<file path="src/rtl/integral_image_gen_if.sv">
// Handshake bundle for integral_image_gen.
//   pix_*  : raster pixel stream into the generator (valid/ready, eot markers)
//   ii_*   : integral image output stream (valid/ready, eot markers)
//   sii_*  : squared integral image output stream (valid/ready, eot markers)
//   eot_err: sticky flag raised when upstream eot markers disagree with position
// Modports: slave = generator side, master = environment/producer-consumer side.
interface integral_image_gen_if #(
    parameter int W_PIX = 8,
    parameter int W_II  = 18,
    parameter int W_SII = 26
);
    logic             pix_valid;
    logic             pix_ready;
    logic [W_PIX-1:0] pix_data;
    logic [1:0]       pix_eot;
    logic             ii_valid;
    logic             ii_ready;
    logic [W_II-1:0]  ii_data;
    logic [1:0]       ii_eot;
    logic             sii_valid;
    logic             sii_ready;
    logic [W_SII-1:0] sii_data;
    logic [1:0]       sii_eot;
    logic             eot_err;

    modport slave (
        input  pix_valid, pix_data, pix_eot, ii_ready, sii_ready,
        output pix_ready, ii_valid, ii_data, ii_eot, sii_valid, sii_data, sii_eot, eot_err
    );

    modport master (
        output pix_valid, pix_data, pix_eot, ii_ready, sii_ready,
        input  pix_ready, ii_valid, ii_data, ii_eot, sii_valid, sii_data, sii_eot, eot_err
    );
endinterface

</file>
<file path="src/rtl/integral_image_gen.sv">
// integral_image_gen: turns one detection window of raster pixels into the
// integral image and the squared integral image, one word of each per pixel,
// one cycle after the pixel is accepted.
// Ports:
//   clk  : clock
//   rst  : asynchronous active-high reset
//   bus  : integral_image_gen_if.slave (pixel input, ii/sii outputs, eot_err)
module integral_image_gen #(
    parameter int W_PIX         = 8,
    parameter int WINDOW_HEIGHT = 24,
    parameter int WINDOW_WIDTH  = 24,
    parameter int W_II          = 18,
    parameter int W_SII         = 26
) (
    input logic                  clk,
    input logic                  rst,
    integral_image_gen_if.slave  bus
);
    localparam int W_COL = (WINDOW_WIDTH  > 1) ? $clog2(WINDOW_WIDTH)  : 1;
    localparam int W_ROW = (WINDOW_HEIGHT > 1) ? $clog2(WINDOW_HEIGHT) : 1;
    localparam logic [W_COL-1:0] COL_LAST = W_COL'(WINDOW_WIDTH - 1);
    localparam logic [W_ROW-1:0] ROW_LAST = W_ROW'(WINDOW_HEIGHT - 1);

    logic [W_COL-1:0] col;
    logic [W_ROW-1:0] row;
    logic [W_II-1:0]  row_sum;
    logic [W_SII-1:0] row_sq;
    logic [W_II-1:0]  lb_ii  [WINDOW_WIDTH];
    logic [W_SII-1:0] lb_sii [WINDOW_WIDTH];

    logic             ii_valid;
    logic [W_II-1:0]  ii_data;
    logic [1:0]       ii_eot;
    logic             sii_valid;
    logic [W_SII-1:0] sii_data;
    logic [1:0]       sii_eot;
    logic             eot_err;

    logic               pix_ready;
    logic               accept;
    logic               col_last;
    logic               row_last;
    logic [1:0]         eot_exp;
    logic [2*W_PIX-1:0] pix_sq;
    logic [W_II-1:0]    rs_next;
    logic [W_SII-1:0]   rq_next;
    logic [W_II-1:0]    ii_next;
    logic [W_SII-1:0]   sii_next;

    // A slot counts as free if it is empty or is handing off its word this
    // cycle; both slots must be free since they are loaded together.
    assign pix_ready = (~ii_valid | bus.ii_ready) & (~sii_valid | bus.sii_ready);
    assign accept    = bus.pix_valid & pix_ready;

    assign col_last = (col == COL_LAST);
    assign row_last = (row == ROW_LAST);
    assign eot_exp  = {col_last & row_last, col_last};

    always_comb begin
        pix_sq   = {{W_PIX{1'b0}}, bus.pix_data} * {{W_PIX{1'b0}}, bus.pix_data};
        rs_next  = ((col == '0) ? '0 : row_sum) + W_II'(bus.pix_data);
        rq_next  = ((col == '0) ? '0 : row_sq) + W_SII'(pix_sq);
        // Row 0 ignores the line buffers, so stale data from a previous frame
        // never needs clearing.
        ii_next  = rs_next + ((row == '0) ? '0 : lb_ii[col]);
        sii_next = rq_next + ((row == '0) ? '0 : lb_sii[col]);
    end

    always_ff @(posedge clk or posedge rst) begin
        if (rst) begin
            col       <= '0;
            row       <= '0;
            row_sum   <= '0;
            row_sq    <= '0;
            ii_valid  <= 1'b0;
            ii_data   <= '0;
            ii_eot    <= '0;
            sii_valid <= 1'b0;
            sii_data  <= '0;
            sii_eot   <= '0;
            eot_err   <= 1'b0;
            for (int i = 0; i < WINDOW_WIDTH; i++) begin
                lb_ii[i]  <= '0;
                lb_sii[i] <= '0;
            end
        end else begin
            if (accept) begin
                row_sum     <= rs_next;
                row_sq      <= rq_next;
                lb_ii[col]  <= ii_next;
                lb_sii[col] <= sii_next;
                if (col_last) begin
                    col <= '0;
                    row <= row_last ? '0 : row + 1'b1;
                end else begin
                    col <= col + 1'b1;
                end
                // Counters stay authoritative; a bad marker is only flagged.
                if (bus.pix_eot != eot_exp) begin
                    eot_err <= 1'b1;
                end
            end

            if (accept) begin
                ii_valid <= 1'b1;
                ii_data  <= ii_next;
                ii_eot   <= eot_exp;
            end else if (bus.ii_ready) begin
                ii_valid <= 1'b0;
            end

            if (accept) begin
                sii_valid <= 1'b1;
                sii_data  <= sii_next;
                sii_eot   <= eot_exp;
            end else if (bus.sii_ready) begin
                sii_valid <= 1'b0;
            end
        end
    end

    assign bus.pix_ready = pix_ready;
    assign bus.ii_valid  = ii_valid;
    assign bus.ii_data   = ii_data;
    assign bus.ii_eot    = ii_eot;
    assign bus.sii_valid = sii_valid;
    assign bus.sii_data  = sii_data;
    assign bus.sii_eot   = sii_eot;
    assign bus.eot_err   = eot_err;
endmodule

</file>
<file path="src/flat_wrapper.sv">
// flat-port wrapper written by rule: the top's interface ports become plain ports
module integral_image_gen_flat 
#(
    parameter int W_PIX         = 8,
    parameter int WINDOW_HEIGHT = 24,
    parameter int WINDOW_WIDTH  = 24,
    parameter int W_II          = 18,
    parameter int W_SII         = 26
)
  (clk, rst, bus_pix_valid, bus_pix_data, bus_pix_eot, bus_ii_ready, bus_sii_ready, bus_pix_ready, bus_ii_valid, bus_ii_data, bus_ii_eot, bus_sii_valid, bus_sii_data, bus_sii_eot, bus_eot_err);
  integral_image_gen_if #(.W_PIX(W_PIX), .W_II(W_II), .W_SII(W_SII)) bus_i ();
  input logic clk;
  input logic rst;
  input wire logic [$bits(bus_i.pix_valid)-1:0] bus_pix_valid;
  input wire logic [$bits(bus_i.pix_data)-1:0] bus_pix_data;
  input wire logic [$bits(bus_i.pix_eot)-1:0] bus_pix_eot;
  input wire logic [$bits(bus_i.ii_ready)-1:0] bus_ii_ready;
  input wire logic [$bits(bus_i.sii_ready)-1:0] bus_sii_ready;
  output wire logic [$bits(bus_i.pix_ready)-1:0] bus_pix_ready;
  output wire logic [$bits(bus_i.ii_valid)-1:0] bus_ii_valid;
  output wire logic [$bits(bus_i.ii_data)-1:0] bus_ii_data;
  output wire logic [$bits(bus_i.ii_eot)-1:0] bus_ii_eot;
  output wire logic [$bits(bus_i.sii_valid)-1:0] bus_sii_valid;
  output wire logic [$bits(bus_i.sii_data)-1:0] bus_sii_data;
  output wire logic [$bits(bus_i.sii_eot)-1:0] bus_sii_eot;
  output wire logic [$bits(bus_i.eot_err)-1:0] bus_eot_err;
  assign bus_i.pix_valid = bus_pix_valid;
  assign bus_i.pix_data = bus_pix_data;
  assign bus_i.pix_eot = bus_pix_eot;
  assign bus_i.ii_ready = bus_ii_ready;
  assign bus_i.sii_ready = bus_sii_ready;
  assign bus_pix_ready = bus_i.pix_ready;
  assign bus_ii_valid = bus_i.ii_valid;
  assign bus_ii_data = bus_i.ii_data;
  assign bus_ii_eot = bus_i.ii_eot;
  assign bus_sii_valid = bus_i.sii_valid;
  assign bus_sii_data = bus_i.sii_data;
  assign bus_sii_eot = bus_i.sii_eot;
  assign bus_eot_err = bus_i.eot_err;
  integral_image_gen #(.W_PIX(W_PIX), .WINDOW_HEIGHT(WINDOW_HEIGHT), .WINDOW_WIDTH(WINDOW_WIDTH), .W_II(W_II), .W_SII(W_SII)) u_core (.clk(clk), .rst(rst), .bus(bus_i));
endmodule
</file>
<file path="config.mk">
export PLATFORM = ihp-sg13g2
export DESIGN_NAME = integral_image_gen_flat
export DESIGN_NICKNAME = d
export VERILOG_FILES = /design/src/rtl/integral_image_gen_if.sv /design/src/rtl/integral_image_gen.sv /design/src/flat_wrapper.sv
export SDC_FILE = /design/constraint.sdc
export NUM_CORES = 2
export LEC_CHECK = 0
export BUFFER_PORTS_ARGS = -buffer_cell sg13g2_buf_2
export CAP_MARGIN = 20
export CORE_ASPECT_RATIO = 2
export CORE_UTILIZATION = 48
export DETAILED_ROUTE_END_ITERATION = 16
export GPL_ROUTABILITY_DRIVEN = 0
export PLACE_DENSITY = 0.66
export SYNTH_ARGS = -nofsm -noshare
export SYNTH_HDL_FRONTEND = slang
export SYNTH_SLANG_ARGS = --single-unit
</file>
<file path="constraint.sdc">
create_clock -name clk -period 33.4 [get_ports clk]
set_input_delay 8.35 -clock clk [delete_from_list [all_inputs] [get_ports clk]]
set_output_delay 8.35 -clock clk [all_outputs]
set_load 0.1 [all_outputs]
</file>
Yosys cells after proc, flatten, opt, wreduce, memory -nomap -nowiden
Index checks and enable logic that the tools add are counted.
{"block": "word_totals", "register_bits": 1159, "output_inout_bits": 52, "elab_cells": 107}
{"block": "classes", "add_sub_neg": 6, "multipliers": 1, "n_lt_le_gt_ge": 2, "n_eq_ne": 3, "muxes": 22, "bitwise": 8, "reduce_logical": 7}
{"op": "bitwise mux 624 bit", "count": 1}
{"op": "bitwise mux 432 bit", "count": 1}
{"op": "binary-select mux 26 bit (select 5 bit)", "count": 1}
{"op": "demux 26 bit (select 5 bit)", "count": 1}
{"op": "2-to-1 mux 26 bit", "count": 5}
{"op": "binary-select mux 18 bit (select 5 bit)", "count": 1}
{"op": "demux 18 bit (select 5 bit)", "count": 1}
{"op": "2-to-1 mux 18 bit", "count": 5}
{"op": "adder 26 x 16 -> 26 bit", "count": 1}
{"op": "adder 26 bit", "count": 1}
{"op": "adder 18 bit", "count": 1}
{"op": "adder 18 x 8 -> 18 bit", "count": 1}
{"op": "multiplier 8 x 8 -> 16 bit", "count": 1}
{"op": "adder 5 x 1 -> 5 bit (second input constant)", "count": 2}
{"op": "== test 5 bit (second input constant)", "count": 2}
{"op": "logical NOT 5 bit", "count": 2}
{"op": "2-to-1 mux 5 bit", "count": 2}
{"op": ">= comparator 6 bit (second input constant)", "count": 1}
{"op": "less-than comparator 6 x 1 -> 1 bit (second input constant)", "count": 1}
{"op": "inverter 5 -> 6 bit", "count": 1}
{"op": "2-to-1 mux 1 bit", "count": 4}
{"op": "AND reduction 2 bit", "count": 2}
{"op": "nonzero test 2 bit", "count": 2}
{"op": "AND 1 bit", "count": 3}
{"op": "4 further kinds", "count": 6}

Logic depth before layout (Yosys ltp)
{"block": "logic_depth", "ltp_word": 7, "mapped_depth": 31, "ltp_nobuf": 20}

Least setup slack after synthesis
Ideal clock, no wire load.
{"block": "synth_timing", "kind": "input -> output", "start": "input bus_sii_ready", "end": "output bus_pix_ready", "arrival_ns": 9.040, "required_ns": 25.050, "setup_slack_ns": 16.010, "cell_stages": 2, "path_buffers": 0, "cell_sequence": "inv_1 a22oi_1"}
{"block": "synth_via", "elab_chain_cells": 2}
{"item": "start: declaration", "line_no": "flat_wrapper.sv:18", "source": "input wire logic [$bits(bus_i.sii_ready)-1:0] bus_sii_ready;"}
{"item": "OR 1 bit", "line_no": "integral_image_gen.sv:52", "source": "assign pix_ready = (~ii_valid | bus.ii_ready) & (~sii_valid | bus.sii_ready);"}
{"item": "AND 1 bit", "line_no": "integral_image_gen.sv:52"}
{"item": "end: declaration", "line_no": "flat_wrapper.sv:19", "source": "output wire logic [$bits(bus_i.pix_ready)-1:0] bus_pix_ready;"}
No other way between the ends.

Worst setup path in the final report
Ends and elaborated chain as after synthesis.

==> impl_metrics.json <==
{
  "netlist_instances": 5628,
  "synth.largest_area_cell": "dfrbpq_1",
  "grtUsageTotal": 0.125,
  "final-hold-violation-count": 0,
  "cp-end-kind": "output port",
  "yosys-top-cells-area": "dfrbpq_1 52%, mux2_1 9.5%, mux4_1 9.1%",
  "seqPwrFrac": 0.404,
  "cts.sinks": 1159,
  "routed_wl_mm": 264,
  "die_width_um": 374,
  "first_pass_iters": 5,
  "metal3_length_mm": 96.1,
  "cts_root_buf": "buf_16",
  "hold_class": "reg -> reg",
  "syn_nets": 5643,
  "relSlewSlack": 0.552,
  "dpl_cell_area_mm2": 0.111,
  "multi_input_comb_area_mm2": 0.0470,
  "metal4WireLength_mm": 23.5,
  "fp-row-count": 178,
  "critPathArrivalTime_ns": 8.82,
  "drv_cap": 0,
  "p_int_w": 0.00448,
  "powerDensity_mw_per_mm2": 56.8,
  "start_util": 0.484,
  "cts_buffers": 194,
  "switching_share": 0.344,
  "pwr-share-comb": 0.397,
  "vias_per_cell": 7.90,
  "ff_latch_area_mm2": 0.0568,
  "crit_slowest_cell": "buf_2",
  "yosysTopAreaCellShare": 0.515,
  "cts_setup_buffers": 0,
  "dr_total_vias": 47900,
  "ctsHoldBuffers": 0,
  "max_stage_delay_ns": 0.25,
  "cts_resized": 0,
  "ant_nets": 0,
  "worst_slew_pin_slew_ns": 1.12,
  "violations": "fanout limit",
  "tns_ns": 0,
  "fin_crit_sh": 0.514,
  "ys_types": 34,
  "drv_slew": 0,
  "grt_pass1_vias": 45100,
  "insertion_delay_ns": 0.43,
  "crit_top_cell": "buf_2",
  "cts_tree": "done",
  "crit_fanout": 3,
  "drive_gt1_frac": 0.0471,
  "clkTransAtPathRegs_ns": 0.02,
  "outcome": "complete, but fails checks",
  "max_freq_mhz": 58.2,
  "irDropWorstVdd_mv": 2.60,
  "pre_cts_ws_ns": 16.23,
  "coreArea_mm2": 0.228,
  "worstPathCellList": "buf_2 -> inv_1 -> a22oi_1 -> buf_2",
  "overflow": 0,
  "fin_skew_ns": 0.0151,
  "fin_area_mm2": 0.121,
  "min_period_ns": 17.17,
  "finalSetupViolCount": 0,
  "htree_levels": 5,
  "die_y_um": 713,
  "switchingPower_w": 0.00236,
  "syn_area_per_cell_um2": 19.6,
  "rsz0062_at_grt": "no",
  "drc": 0,
  "taps": 0,
  "clock_power_share": 0.199,
  "wirelength_metal2_mm": 145,
  "leakagePower_nw": 7520,
  "first_iter_violations": 3787,
  "portBuffers": 66,
  "crit_type": "in -> out",
  "antenna_cells": 0,
  "layout_common_cells": "1159 x dfrbpq_1, 871 x buf_1, 789 x nand2_1",
  "antenna_found_initial": 4,
  "cp.required_ns": 25.05,
  "routedWlPerCell_um": 43.6,
  "syn_to_final_growth_pct": 9.45,
  "layout.cells.most_common": "dfrbpq_1",
  "grt_pass1_wl_mm": 379,
  "fillers": 11900,
  "drv_fanout": 1,
  "design.die.area_mm2": 0.266,
  "synth_warnings": 1,
  "synthesis.area_mm2": 0.110,
  "ys_ff_latch": 1159,
  "clk_path_buf_depth": 4,
  "final_nets": 6069,
  "setup_ws_ns": 16.23,
  "dpl.hpwl_mm": 204,
  "start_kind": "primary input",
  "grt_start_max_net_pins": 17,
  "design.portCount": 67,
  "yosysSeqAreaShare": 0.515
}
layout make-up:
cell class / instances / share of cell area
multi-input cells: 3696 / 0.390
flip-flops and latches: 1159 / 0.471
clock buffers: 209 / 0.0786
inverters: 66 / 0.00299
clock inverters: 1 / 0.0000451
repair buffers: 937 / 0.0574
worst paths after layout:
| path | start | endpoint | slack (ns) | cells after the start |
|---|---|---|---|---|
| min | u_core.bus.ii_data[1]$_DFFE_PP0P_ | u_core.bus.ii_data[1]$_DFFE_PP0P_ | 0.28 | 2 |
| max in group asynchronous | rst | u_core.lb_ii[279]$_DFFE_PP0P_ | 22.82 | 11 |
| max | bus_sii_ready | bus_pix_ready | 16.23 | 4 |
| max reg2reg | u_core.col[0]$_DFFE_PP0P_ | u_core.lb_sii[227]$_DFFE_PP0P_ | 26.18 | 29 |
| min in group asynchronous | rst | u_core.lb_ii[255]$_DFFE_PP0P_ | 8.41 | 2 |
| min reg2reg | u_core.bus.ii_data[1]$_DFFE_PP0P_ | u_core.bus.ii_data[1]$_DFFE_PP0P_ | 0.28 | 2 |
through the flow:
stage	util	std cells	total power [W]	hold slack, ns
finish	0.530	6068	0.00685	0.279
global route	0.530	6068	0.00714	0.291
CTS	0.530	6068	0.00682	0.282
detailed placement	0.488	5858	0.00547	0.275
global placement	0.488	5858	0.00543	0.271
floorplan	-	5628	0.00483	0.262
cell families after synthesis:
logic type                count (synthesis)  synth area share
AOI/OAI and AO/OA                      1074            0.0973
xor gates and xnor gates                166            0.0219
DFF                                    1159             0.515
muxes                                   838             0.186
buffers and inverters                   773            0.0577
and+or+nand+nor                        1618             0.122
state kept, by name, summed over array words and instances, names as in the netlist:
signal,cells
u_core.lb_sii,624
u_core.lb_ii,432
u_core.bus.sii_data,26
u_core.row_sq,26
u_core.bus.ii_data,18
u_core.row_sum,18
u_core.col,5
u_core.row,5
u_core.bus.ii_eot,2
u_core.bus.eot_err,1
u_core.bus.ii_valid,1
u_core.bus.sii_valid,1
power by group through the flow:
stage | clock, W | sequential, W | combinational, W
6_report | 0.00136 | 0.00276 | 0.00272
5_1_grt | 0.00141 | 0.00280 | 0.00294
4_1_cts | 0.00135 | 0.00276 | 0.00271
3_5_place_dp | 0 | 0.00278 | 0.00269
3_3_place_gp | 0 | 0.00276 | 0.00266
2_1_floorplan | 0 | 0.00293 | 0.00190
critical path, delay by kind of cell:
| family | cells | cell delay (ns) |
|---|---|---|
| buffers and inverters | 3 | 0.34 |
| AO/OA/AOI/OAI | 1 | 0.12 |
cell usage after synthesis, drive strengths merged:
cell type / instances
a21o: 84
a21oi: 108
a221oi: 64
a22oi: 167
and2: 53
and3: 19
and4: 15
buf: 707
dfrbpq: 1159
inv: 66
mux2: 574
mux4: 264
nand2: 789
nand2b: 41
nand3: 205
nand3b: 17
nand4: 85
nor2: 204
nor2b: 16
nor3: 68
nor4: 21
o21ai: 651
or2: 59
or3: 19
or4: 7
xnor2: 127
xor2: 39
routing by layer:
metal   global-route usage  share of wire  up-vias
Metal1                   -              -    22000
Metal3               0.160           0.36     2291
Metal5                   0        0.00042        -
Metal4              0.0169          0.089       19
Metal2               0.342           0.55    23600
Note: power is estimated with default switching activity, not from simulation.
